`src/rtl/bk_serial_subtractor16.sv`:
```
// bk_serial_subtractor16: multi-word unsigned A - B, one 16-bit word per cycle,
// least-significant word first. Two-stage pipeline (S1 operands, S2 result)
// with a 16-bit Brent-Kung prefix core between them and the borrow chained
// word-to-word through a registered carry.
module bk_serial_subtractor16 #(
  parameter int unsigned WORDS = 2
) (
  input  logic        clk,
  input  logic        rst_n,
  input  logic        in_valid,
  output logic        in_ready,
  input  logic [15:0] a,
  input  logic [15:0] b,
  output logic        out_valid,
  input  logic        out_ready,
  output logic [15:0] diff,
  output logic        out_last,
  output logic        out_borrow,
  output logic        out_zero
);

  localparam logic [2:0] LAST_IDX = 3'(WORDS - 1);

  // Input word counter and S1 stage
  logic [2:0]  cnt_q;
  logic        s1_valid_q;
  logic [15:0] s1_a_q;
  logic [15:0] s1_nb_q;
  logic [2:0]  s1_idx_q;

  // S2 stage and inter-word state
  logic        s2_valid_q;
  logic [15:0] diff_q;
  logic        last_q;
  logic        borrow_q;
  logic        zero_q;
  logic        carry_q;
  logic        zacc_q;

  // Handshake and core signals
  logic        s2_adv;
  logic        accept;
  logic        cin;
  logic [15:0] pg_w;
  logic [15:0] g_w;
  logic [15:0] p_w;
  logic [15:0] sum_d;
  logic        cout_d;
  logic        zero_d;
  logic        last_d;
  logic [2:0]  cnt_d;

  assign s2_adv   = s1_valid_q && (!s2_valid_q || out_ready);
  assign in_ready = !s1_valid_q || s2_adv;
  assign accept   = in_valid && in_ready;
  assign cin      = (s1_idx_q == '0) ? 1'b1 : carry_q;
  assign last_d   = (s1_idx_q == LAST_IDX);
  assign zero_d   = (s1_idx_q == '0) ? (sum_d == '0) : (zacc_q && (sum_d == '0));
  assign cnt_d    = (cnt_q == LAST_IDX) ? '0 : cnt_q + 3'd1;

  // Brent-Kung prefix over a + ~b + cin; cin is folded into bit 0 generate so
  // the group generate at bit i is directly the carry into bit i+1.
  always_comb begin
    int unsigned s;
    pg_w    = s1_a_q ^ s1_nb_q;
    g_w     = s1_a_q & s1_nb_q;
    p_w     = pg_w;
    g_w[0]  = g_w[0] | (p_w[0] & cin);
    s       = 1;
    // up-sweep: 4 levels, node i combines with i-s when (i+1) is a multiple of 2s
    for (int unsigned lvl = 0; lvl < 4; lvl++) begin
      s = 32'd1 << lvl;
      for (int unsigned i = 0; i < 16; i++) begin
        if (((i + 1) % (2 * s)) == 0) begin
          g_w[i] = g_w[i] | (p_w[i] & g_w[i - s]);
          p_w[i] = p_w[i] & p_w[i - s];
        end
      end
    end
    // down-sweep: 3 levels filling the remaining prefixes (11; 5,9,13; evens)
    for (int unsigned lvl = 0; lvl < 3; lvl++) begin
      s = 32'd4 >> lvl;
      for (int unsigned i = 0; i < 16; i++) begin
        if ((((i + 1) % (2 * s)) == s) && (i >= 2 * s)) begin
          g_w[i] = g_w[i] | (p_w[i] & g_w[i - s]);
          p_w[i] = p_w[i] & p_w[i - s];
        end
      end
    end
    sum_d  = pg_w ^ {g_w[14:0], cin};
    cout_d = g_w[15];
  end

  // Input counter and S1 operand register
  always_ff @(posedge clk or negedge rst_n) begin
    if (!rst_n) begin
      cnt_q      <= '0;
      s1_valid_q <= 1'b0;
      s1_a_q     <= '0;
      s1_nb_q    <= '0;
      s1_idx_q   <= '0;
    end else begin
      if (accept) begin
        cnt_q      <= cnt_d;
        s1_valid_q <= 1'b1;
        s1_a_q     <= a;
        s1_nb_q    <= ~b;
        s1_idx_q   <= cnt_q;
      end else if (s2_adv) begin
        s1_valid_q <= 1'b0;
      end
    end
  end

  // S2 result register plus chained carry and zero accumulator
  always_ff @(posedge clk or negedge rst_n) begin
    if (!rst_n) begin
      s2_valid_q <= 1'b0;
      diff_q     <= '0;
      last_q     <= 1'b0;
      borrow_q   <= 1'b0;
      zero_q     <= 1'b0;
      carry_q    <= 1'b0;
      zacc_q     <= 1'b0;
    end else begin
      if (s2_adv) begin
        s2_valid_q <= 1'b1;
        diff_q     <= sum_d;
        last_q     <= last_d;
        borrow_q   <= last_d & ~cout_d;
        zero_q     <= last_d & zero_d;
        carry_q    <= cout_d;
        zacc_q     <= zero_d;
      end else if (out_ready) begin
        s2_valid_q <= 1'b0;
      end
    end
  end

  assign out_valid  = s2_valid_q;
  assign diff       = diff_q;
  assign out_last   = last_q;
  assign out_borrow = borrow_q;
  assign out_zero   = zero_q;

endmodule

```
`config.mk`:
```
export PLATFORM = ihp-sg13g2
export DESIGN_NAME = bk_serial_subtractor16
export DESIGN_NICKNAME = d
export VERILOG_FILES = /design/src/rtl/bk_serial_subtractor16.sv
export SDC_FILE = /design/constraint.sdc
export NUM_CORES = 1
export LEC_CHECK = 0
export BUFFER_PORTS_ARGS = -buffer_cell sg13g2_buf_2
export CORE_MARGIN = 24
export CORE_UTILIZATION = 25
export CTS_CLUSTER_DIAMETER = 80
export DETAILED_ROUTE_END_ITERATION = 6
export GPL_TIMING_DRIVEN = 0
export PLACE_DENSITY_LB_ADDON = 0.05
export SETUP_SLACK_MARGIN = 0.4
export SLEW_MARGIN = 20
export SYNTH_ARGS = -nofsm -noshare
export SYNTH_HDL_FRONTEND = slang
export SYNTH_SLANG_ARGS = --single-unit
```
`constraint.sdc`:
```
create_clock -name clk -period 3.8 [get_ports clk]
set_clock_uncertainty 0.05 [all_clocks]
set_input_delay 0.76 -clock clk [delete_from_list [all_inputs] [get_ports clk]]
set_output_delay 0.76 -clock clk [all_outputs]
set_load 0.05 [all_outputs]
```
==> results of run 1 <==
[logic make-up (layout without fill, tap and decap cells)]
logic type | Yosys count | count (layout) | synth area share [%]
xor gates and xnor gates | 32 | 32 | 7.50
buffers and inverters | 26 | 123 | 3.43
AOI/OAI and AO/OA | 81 | 81 | 13.2
DFF | 61 | 61 | 48.3
muxes | 24 | 24 | 7.03
and+or+nand+nor | 145 | 145 | 20.6
[worst max-delay path, stage by stage, from the launching register on]
cell,delay [ns]
dfrbpq_1,0.27
xor2_1,0.21
nand3_1,0.15
and4_1,0.16
nor3_2,0.16
xor2_1,0.17
nand3b_1,0.12
a221oi_1,0.30
nand4_1,0.18
o21ai_1,0.10
[registers in the layout, indices dropped and copies added, names as in the netlist]
signal and cells:
diff 16, s1_a_q 16, s1_nb_q 16, cnt_q 3
s1_idx_q 3, carry_q 1, out_borrow 1, out_last 1
out_valid 1, out_zero 1, s1_valid_q 1, zacc_q 1
[cells in the final DEF (no fill, tap or decap), types with 14 or more instances in the layout]
| cell | Yosys | layout |
|---|---|---|
| buf_1 | 9 | 30 |
| nor2_1 | 24 | 24 |
| buf_2 | 0 | 56 |
| inv_1 | 12 | 15 |
| xnor2_1 | 21 | 21 |
| buf_16 | 0 | 16 |
| nand2_1 | 50 | 50 |
| dfrbpq_1 | 61 | 61 |
| o21ai_1 | 45 | 45 |
| a21oi_1 | 14 | 14 |
| mux2_1 | 24 | 24 |
[where the power goes]
group | switching [uW] | internal, uW | total [uW]
combinational | 405 | 245 | 650
clock | 240 | 631 | 872
sequential | 78.5 | 1060 | 1140
total | 723 | 1940 | 2660
[final cells by class]
| class | count | area, um2 |
|---|---|---|
| clock inverter | 3 | 16.3 |
| timing repair buffer | 77 | 660 |
| multi-input combinational | 282 | 2990 |
| buffer | 14 | 147 |
| inverter | 12 | 65.3 |
| sequential | 61 | 2990 |
| clock buffer | 17 | 749 |
| fill | 1603 | 16100 |
[through the flow]
stage                     util, %  power, uW  hold slack, ns  instance area (um2)
final                        32.1       2660           0.229                 7620
after global routing         32.1       2790           0.249                 7620
after floorplan                 -       1600           0.221                 6190
after CTS                    32.1       2700           0.235                 7620
after detailed placement     28.9       1810           0.226                 6850
after global placement       28.2       1800           0.223                 6700
[worst min-delay path by stage]
stage | slack (ns) | endpoint | cells after the start
final | 0.23 | diff[5]$_DFFE_PN0P_ | 2
after global routing | 0.25 | diff[7]$_DFFE_PN0P_ | 2
after CTS | 0.24 | diff[5]$_DFFE_PN0P_ | 2
after detailed placement | 0.23 | diff[6]$_DFFE_PN0P_ | 2
after global placement | 0.22 | diff[5]$_DFFE_PN0P_ | 2
after floorplan | 0.22 | cnt_q[2]$_DFFE_PN0P_ | 1
[metal layers]
metal,vias to the layer above,wire length [um],part of all wire [%]
Metal4,0,20,0.13
Metal5,-,0,0
Metal3,8,7330,49
Metal2,1289,7580,51
Metal1,1530,-,-
[Yosys cell counts, types with 2 or more instances]
library cell	number	area (um2)
nor3_1	12	109
nand2_1	50	363
inv_1	12	65.3
o21ai_1	45	408
nand2b_1	9	81.6
nand3b_1	6	76.2
buf_4	4	58.1
xnor2_1	21	305
and4_1	2	29.0
a22oi_1	7	75.9
buf_1	9	65.3
nand3_1	9	81.6
nor2_1	24	174
nand4_1	6	65.3
dfrbpq_1	61	2990
and2_1	8	72.6
a21oi_1	14	127
a21oi_2	2	29.0
xor2_1	11	160
a21o_1	7	88.9
mux2_1	24	435
a221oi_1	6	87.1
or2_1	4	36.3
or3_1	3	38.1
nor2b_1	5	45.4
nor4_1	2	21.8
==> impl_metrics.tcl, run 1 <==
set metrics [dict create \
    status "finished, violations left" \
    violations "max-fanout violations" \
    grt_pass1_wl_um 22200 \
    worst_ep_arrival_time_ns 2.11 \
    crit_end "zacc_q$_DFFE_PN0P_" \
    fin_crit_ns 2.00 \
    max_slew_margin_pct 85.0 \
    postCtsResizedCells 0 \
    overflow 0 \
    vias_per_cell 6.07 \
    preCtsSetupSlack_ns 1.60 \
    startpoint "s1_a_q[3]$_DFFE_PN0P_" \
    clock-root-buffer "buf_8" \
    grt_max_degree 17 \
    worst_slack_ns 1.80 \
    initialDrtViolationCount 91 \
    ys_types 32 \
    layout.nets 501 \
    r2r_slack_ns 1.80 \
    grt_pass1_vias 3057 \
    syn-num-nets 405 \
    cts_tree "done" \
    dp_cells 446 \
    clk_latency_ns 0.30 \
    row_count 40 \
    metal4_usage_pct 0 \
    taps 0 \
    grt.busiest_layer "Metal2" \
    cp-start-kind "register" \
    holdCritPathClass "register to register" \
    dp.final_hpwl_um 12200 \
    synth_warnings 1 \
    r2r_start "s1_a_q[3]$_DFFE_PN0P_" \
    antenna_found_initial 0 \
    critPathCaptureType "register" \
    routed_wirelength_um 14900 \
    rr_endpoint "zacc_q$_DFFE_PN0P_" \
    syn_area_per_cell_um2 16.8 \
    detail_route.wl_per_cell_um 32.0 \
    ios 57 \
    cts_setup_buffers 0 \
    drc 0 \
    ctsHoldBuffers 0 \
    ys_seq_area_share_pct 48.3 \
    postSynthCellCount 369 \
    path_clk_slew_ns 0.03 \
    vias 2827 \
    area_growth_pct 23.0 \
    synth-seq-cells 61 \
    ir_drop_mv 7.57 \
    finalNonFillerCells 466 \
    hp-start "diff[5]$_DFFE_PN0P_" \
    required_ns 3.91 \
    cts_buffers 17 \
    grt_util_metal3_pct 9.02 \
    drt_pass1_iterations 4 \
    r2r_cells 9 \
    tns_ns 0 \
    diodes 0 \
    period_share_pct 52.7 \
    critPathKind "register to register" \
    antenna_left 0 \
    layout-drive-gt1-share_pct 17.8 \
    io_buffers 56 \
    synth_ff_type "dfrbpq_1" \
    max_freq_mhz 500 \
    cp_max_fo 7 \
    clock_tree.htree_level_count 4 \
    synthesis.area_mm2 0.00619 \
    setup-violations-final 0 \
    maxSlewViolCount 0 \
    cts.sink_count 61 \
    worst_pin_slew_ns 0.375 \
    cts_buffer_depth 2 \
    p_leak_uw 1.04 \
    start_util_pct 26.1 \
    report.final.hold_viol_count 0 \
    fp.coreArea_mm2 0.0237 \
    place_congestion 0.487 \
    track_usage_pct 4.96 \
    drv_cap 0 \
    die_w_um 205 \
    drv_fanout 1 \
    power_density_mw_per_mm2 349 \
    grt_setup_unrepaired "false" \
    die-area_mm2 0.0422 \
    grt_util_metal2_pct 11.0 \
    die_y_um 205 \
]
Power figures use the tool's default switching activity.
==> run 2, diff against run 1 <==
==> constraint.sdc (replaced) <==
create_clock -name clk -period 1.8 [get_ports clk]
set_clock_uncertainty 0.05 [all_clocks]
set_input_delay 0.36 -clock clk [delete_from_list [all_inputs] [get_ports clk]]
set_output_delay 0.36 -clock clk [all_outputs]
set_load 0.05 [all_outputs]
==> run 2 against run 1 <==
The run ends with max-fanout violations, negative setup slack unresolved. Wire length up 2.8%. Cell area rose by 11%. Critical path depth increased by 7. Via count grew 8.9%. Sequential share of layout area decreased by 3.5 points. Clock power increased by 120%. Final cell count rose by 17%. Total power is 130% higher. Maximum frequency grew 11%. Sequential power grew 110%. Flip-flop and latch count did not move.
==> impl_metrics.tcl, run 2 (synthesis gave the netlist of run 1 again) <==
set metrics [dict create \
    final_cell_mix "buf_2, buf_1, nand2_1, o21ai_1, dfrbpq_1" \
    initialDrtViolationCount 88 \
    holdCritPathClass "input pin to register" \
    p_total_uw 6010 \
    worst_slack_ns -0.00118 \
    row_count 40 \
    ir_drop_mv 9.62 \
    die-area_mm2 0.0422 \
    drt_pass1_iterations 4 \
    drv_fanout 1 \
    antenna_found_initial 0 \
    fin_crit_ns 1.80 \
    ctsHoldBuffers 0 \
    diodes 0 \
    r2r_cells 16 \
    report.final.hold_viol_count 0 \
    taps 0 \
    path_clk_slew_ns 0.03 \
    drc 0 \
    wl_metal3_um 7000 \
    cts.sink_count 61 \
    critPathKind "register to register" \
    dr_wl_metal4_um 62 \
    setup-violations-final 1 \
    io_buffers 56 \
    period_share_pct 100 \
    whs_ns 0.146 \
    cp_max_fo 4 \
    final_util_pct 35.6 \
    max_slew_margin_pct 88.0 \
    die_y_um 205 \
    drv_cap 0 \
    grt_max_degree 17 \
    layout-drive-gt1-share_pct 27.5 \
    start_util_pct 26.1 \
    crit_chain "buf_1 -> xnor2_1 -> or3_1 -> and4_2 -> nor3_2 -> xor2_1 -> buf_1 -> buf_1 -> buf_2 -> buf_2 -> buf_2 -> buf_2 -> buf_2 -> buf_2 -> xnor2_1 -> o21ai_1" \
    p_int_uw 4360 \
    p_sw_uw 1650 \
    fp.coreArea_mm2 0.0237 \
    grt_pass1_wl_um 23100 \
    place_congestion 0.486 \
    clk_latency_ns 0.31 \
    register_area_mm2 0.00302 \
    cts_buffer_depth 2 \
    p_comb_share_pct 27.4 \
    maxSlewViolCount 0 \
    multi_input_area_mm2 0.00309 \
    detail_route.wl_per_cell_um 28.1 \
    cp_slowest_stage_delay_ns 0.20 \
    critPathCaptureType "register" \
    power_density_mw_per_mm2 711 \
    dp.final_hpwl_um 11700 \
    cp-start-kind "register" \
    post-route-cell-area_mm2 0.00846 \
    antenna_left 0 \
    min_path_cells 2 \
    vias 3079 \
    worst_pin_slew_ns 0.301 \
    routed_wirelength_um 15300 \
    area_growth_pct 36.6 \
    metal2_length_um 8270 \
    p_leak_uw 1.00 \
    grt_pass1_vias 3310 \
    required_ns 1.93 \
    cts_tree "done" \
    violations "max-fanout violations, negative setup slack" \
    nFillCells 1574 \
    max_freq_mhz 555 \
    final_common_cell "buf_2" \
    layout.nets 569 \
    clock_tree.htree_level_count 4 \
    overflow 0 \
    slowest_stage "dfrbpq_2" \
    swShare_pct 27.4 \
    track_usage_pct 5.09 \
    clock_power_share_pct 32.5 \
    cp_common_cell "buf_2" \
    clock-root-buffer "buf_8" \
    worst_ep_arrival_time_ns 1.93 \
    grt_setup_unrepaired "true" \
    vias_per_cell 5.64 \
    cts_buffers 17 \
    pwr-share-seq_pct 40.1 \
    status "finished, violations left" \
    place_area_mm2 0.00694 \
    ios 57 \
    die_w_um 205 \
]
[run 2: cell types whose count changed in the layout (fill, tap and decap cells not counted), sizes merged]
| cell | delta |
|---|---|
| buf | +80 |
[run 2: layout make-up]
cell class,count,share of cell area [%]
Clock buffer,29,9.89
Inverter,12,0.772
Sequential cell,61,35.7
Multi-Input combinational cell,282,36.5
Timing Repair Buffer,145,14.8
Clock inverter,3,0.193
Buffer,14,2.21
[run 2: power by group through the flow]
stage | Sequential [uW] | Clock (uW) | Combinational [uW]
6_report | 2410 | 1950 | 1650
5_1_grt | 2440 | 2070 | 1810
4_1_cts | 2420 | 1980 | 1590
3_5_place_dp | 2430 | 0 | 1410
3_3_place_gp | 2430 | 0 | 1390
2_1_floorplan | 2690 | 0 | 717
[run 2: final timing paths]
kind | from | endpoint | slack (ns)
max | s1_nb_q[3]$_DFFE_PN0P_ | diff[6]$_DFFE_PN0P_ | -0.001
min | b[14] | s1_nb_q[14]$_DFFE_PN0P_ | 0.15
max reg2reg | s1_nb_q[3]$_DFFE_PN0P_ | diff[6]$_DFFE_PN0P_ | -0.001
min reg2reg | diff[14]$_DFFE_PN0P_ | diff[14]$_DFFE_PN0P_ | 0.23
max in group asynchronous | rst_n | s1_a_q[1]$_DFFE_PN0P_ | 0.59
min in group asynchronous | rst_n | s1_nb_q[11]$_DFFE_PN0P_ | 0.59
[run 2: stage by stage]
stage               setup WS, ns  instances  TNS (ns)
floorplan                  0.228        369         0
global placement          -0.175        425    -0.422
detailed placement        -0.172        446    -0.462
CTS                       0.0466        535         0
global route              -0.127        546    -0.429
finish                  -0.00118        546  -0.00118
[run 2: repair_timing]
item	4_1_cts	5_1_grt
gates resized for setup	20	26
pin swaps	31	27
setup buffers	57	11
setup endpoints to repair	18	21
[run 2: metal layers]
layer / share of wire, % / track usage, %
Metal4: 0.40 / 0
Metal2: 54 / 12.3
Metal3: 46 / 8.47
Metal5: 0 / 0
[run 2: worst max-delay path, delay by kind of cell, from the launching register on]
| kind | cells | cell delay, ns |
|---|---|---|
| buffers and inverters | 9 | 0.65 |
| and+or+nand+nor | 3 | 0.40 |
| xor gates and xnor gates | 3 | 0.32 |
| DFF | 1 | 0.20 |
| AOI/OAI and AO/OA | 1 | 0.09 |
==> run 3, diff against run 2 <==
--- a/config.mk
+++ b/config.mk
@@ -5,6 +5,7 @@
 export SDC_FILE = /design/constraint.sdc
 export NUM_CORES = 1
 export LEC_CHECK = 0
+export ABC_AREA = 1
 export BUFFER_PORTS_ARGS = -buffer_cell sg13g2_buf_2
 export CORE_MARGIN = 24
 export CORE_UTILIZATION = 25
==> run 3 against run 2 <==
The flow still finishes with violations (max-fanout violations, negative setup slack). Utilization fell by 0.68 points. Register-to-register slack got worse by 0.41 ns. Non-clock buffer count shrank 56. Synthesized area shrank 15%. Critical path depth up 13. Cell area decreased by 16%. Maximum frequency is 19% lower. Hold slack improved by 0.012 ns. Via count down 31%.
==> impl_metrics.tcl, run 3 <==
set metrics [dict create \
    dp.final_hpwl_um 8920 \
    drv_cap 0 \
    routed_wirelength_um 11500 \
    dr_wl_metal4_um 60 \
    grt_pass1_vias 2334 \
    register_area_mm2 0.00300 \
    syn_area_per_cell_um2 18.6 \
    syn-num-nets 319 \
    wl_metal3_um 5540 \
    synthesis.area_mm2 0.00527 \
    start_util_pct 26.0 \
    status "finished, violations left" \
    critPathCaptureType "register" \
    multi_input_area_mm2 0.00216 \
    place_congestion 0.466 \
    nFillCells 1318 \
    preCtsSetupSlack_ns -0.521 \
    clock-root-buffer "buf_8" \
    setup-violations-final 9 \
    clock_tree.htree_level_count 4 \
    initialDrtViolationCount 67 \
    slowest_stage "dfrbpq_2" \
    maxSlewViolCount 0 \
    metal2_length_um 5910 \
    ir_drop_mv 6.65 \
    overflow 0 \
    max_slew_margin_pct 87.4 \
    synth_ff_type "dfrbpq_1" \
    clk_latency_ns 0.29 \
    max_freq_mhz 452 \
    grt_setup_unrepaired "true" \
    path_clk_slew_ns 0.03 \
    row_count 37 \
    yosys.cell_count.top_type "dfrbpq_1" \
    required_ns 1.92 \
    track_usage_pct 4.32 \
    grt_max_degree 17 \
    cp_max_fo 3 \
    cp_slowest_stage_delay_ns 0.19 \
    die_y_um 193 \
    fin_crit_ns 2.21 \
    die_w_um 193 \
    cts_tree "done" \
    p_total_uw 5780 \
    worst_slack_ns -0.410 \
    synth_top_area_share_pct 56.7 \
    area_growth_pct 34.4 \
    yosysTopAreaCell "dfrbpq_1" \
    antenna_left 0 \
    ys_seq_area_share_pct 56.7 \
    final_cell_mix "buf_2, dfrbpq_1, nand2_1, buf_1, mux2_1" \
    antenna_found_initial 0 \
    cts_buffers 17 \
    postSynthCellCount 283 \
    report.final.hold_viol_count 0 \
    critPathKind "register to register" \
    cp-start-kind "register" \
    ys_types 23 \
    vias 2139 \
    cts.sink_count 61 \
    final_common_cell "buf_2" \
    diodes 0 \
    detail_route.wl_per_cell_um 28.1 \
    tns_ns -2.34 \
    synth-seq-cells 61 \
    finalNonFillerCells 410 \
    vias_per_cell 5.22 \
    cts_buffer_depth 2 \
    period_share_pct 123 \
    synth_commonest_cells "dfrbpq_1, nand2_1, mux2_1, o21ai_1" \
    layout-drive-gt1-share_pct 30.2 \
    ctsHoldBuffers 0 \
    worst_ep_arrival_time_ns 2.33 \
    grt_pass1_wl_um 16800 \
    io_buffers 56 \
    dr.max_layer_used "Metal4" \
    p_leak_uw 0.871 \
    ios 57 \
    taps 0 \
    dp_cells 357 \
    power_density_mw_per_mm2 816 \
    fp.coreArea_mm2 0.0203 \
    drv_fanout 1 \
    drt_pass1_iterations 4 \
    cp_common_cell "nand2_2" \
    layout.nets 433 \
    synth_warnings 1 \
    synth.area.top_cells "dfrbpq_1, mux2_1, nand2_1" \
    holdCritPathClass "input pin to register" \
    drc 0 \
    die-area_mm2 0.0373 \
    violations "max-fanout violations, negative setup slack" \
    worst_pin_slew_ns 0.316 \
]
-- run 3: per-layer routing --
layer   vias up  GRT usage (%)
Metal3       12           7.56
Metal4        0              0
Metal2      906           9.95
Metal1     1221              -
Metal5        -              0
-- run 3: layout make-up --
class / instances / area share (%)
flip-flops and latches: 61 / 42.3
multi-input cells: 197 / 30.5
clock buffers: 29 / 11.8
repair buffers: 95 / 11.4
plain buffers: 8 / 2.30
inverters: 17 / 1.46
clock inverters: 3 / 0.230
-- run 3: worst max-delay path: cells and delay by family (launching register included) --
kind,cells,cell delay [ns]
buf+inv,1,0.10
xor+xnor,1,0.08
flops,1,0.19
simple gates,27,1.65
-- run 3: cell families after synthesis --
group / synth area share (%)
multiplexers: 9.36
flip-flops: 56.7
buffers and inverters: 3.10
AND/OR/NAND/NOR: 17.7
AO/OA/AOI/OAI: 5.99
XOR/XNOR: 7.16
-- run 3: report_power, final --
group          switching, uW  internal [uW]
Sequential               144           2320
Combinational            806            569
Clock                    536           1410
-- run 3: through the flow --
stage / hold slack [ns] / area, um2 / utilization (%)
2_1_floorplan: 0.221 / 5400 / -
4_1_cts: 0.147 / 7030 / 34.7
5_1_grt: 0.115 / 7090 / 35.0
3_5_place_dp: 0.234 / 6040 / 29.8
6_report: 0.158 / 7090 / 35.0
3_3_place_gp: 0.231 / 5910 / 29.1
-- run 3: final timing paths --
path | from | endpoint | slack, ns | depth (start not counted)
setup / recovery | s1_idx_q[2]$_DFFE_PN0P_ | zacc_q$_DFFE_PN0P_ | -0.41 | 29
hold / removal | b[12] | s1_nb_q[12]$_DFFE_PN0P_ | 0.16 | 2
setup reg to reg | s1_idx_q[2]$_DFFE_PN0P_ | zacc_q$_DFFE_PN0P_ | -0.41 | 29
hold reg to reg | zacc_q$_DFFE_PN0P_ | zacc_q$_DFFE_PN0P_ | 0.24 | 2
max in group asynchronous | rst_n | s1_idx_q[0]$_DFFE_PN0P_ | 0.73 | 4
min in group asynchronous | rst_n | s1_valid_q$_DFFE_PN0P_ | 0.39 | 2
-- run 3: repair_timing --
action,CTS,global route
resized for setup,9,3
setup buffers,15,6
endpoints found under the hold margin,0,0
cloned,0,0
setup endpoints to repair,33,32
pin swaps,4,5
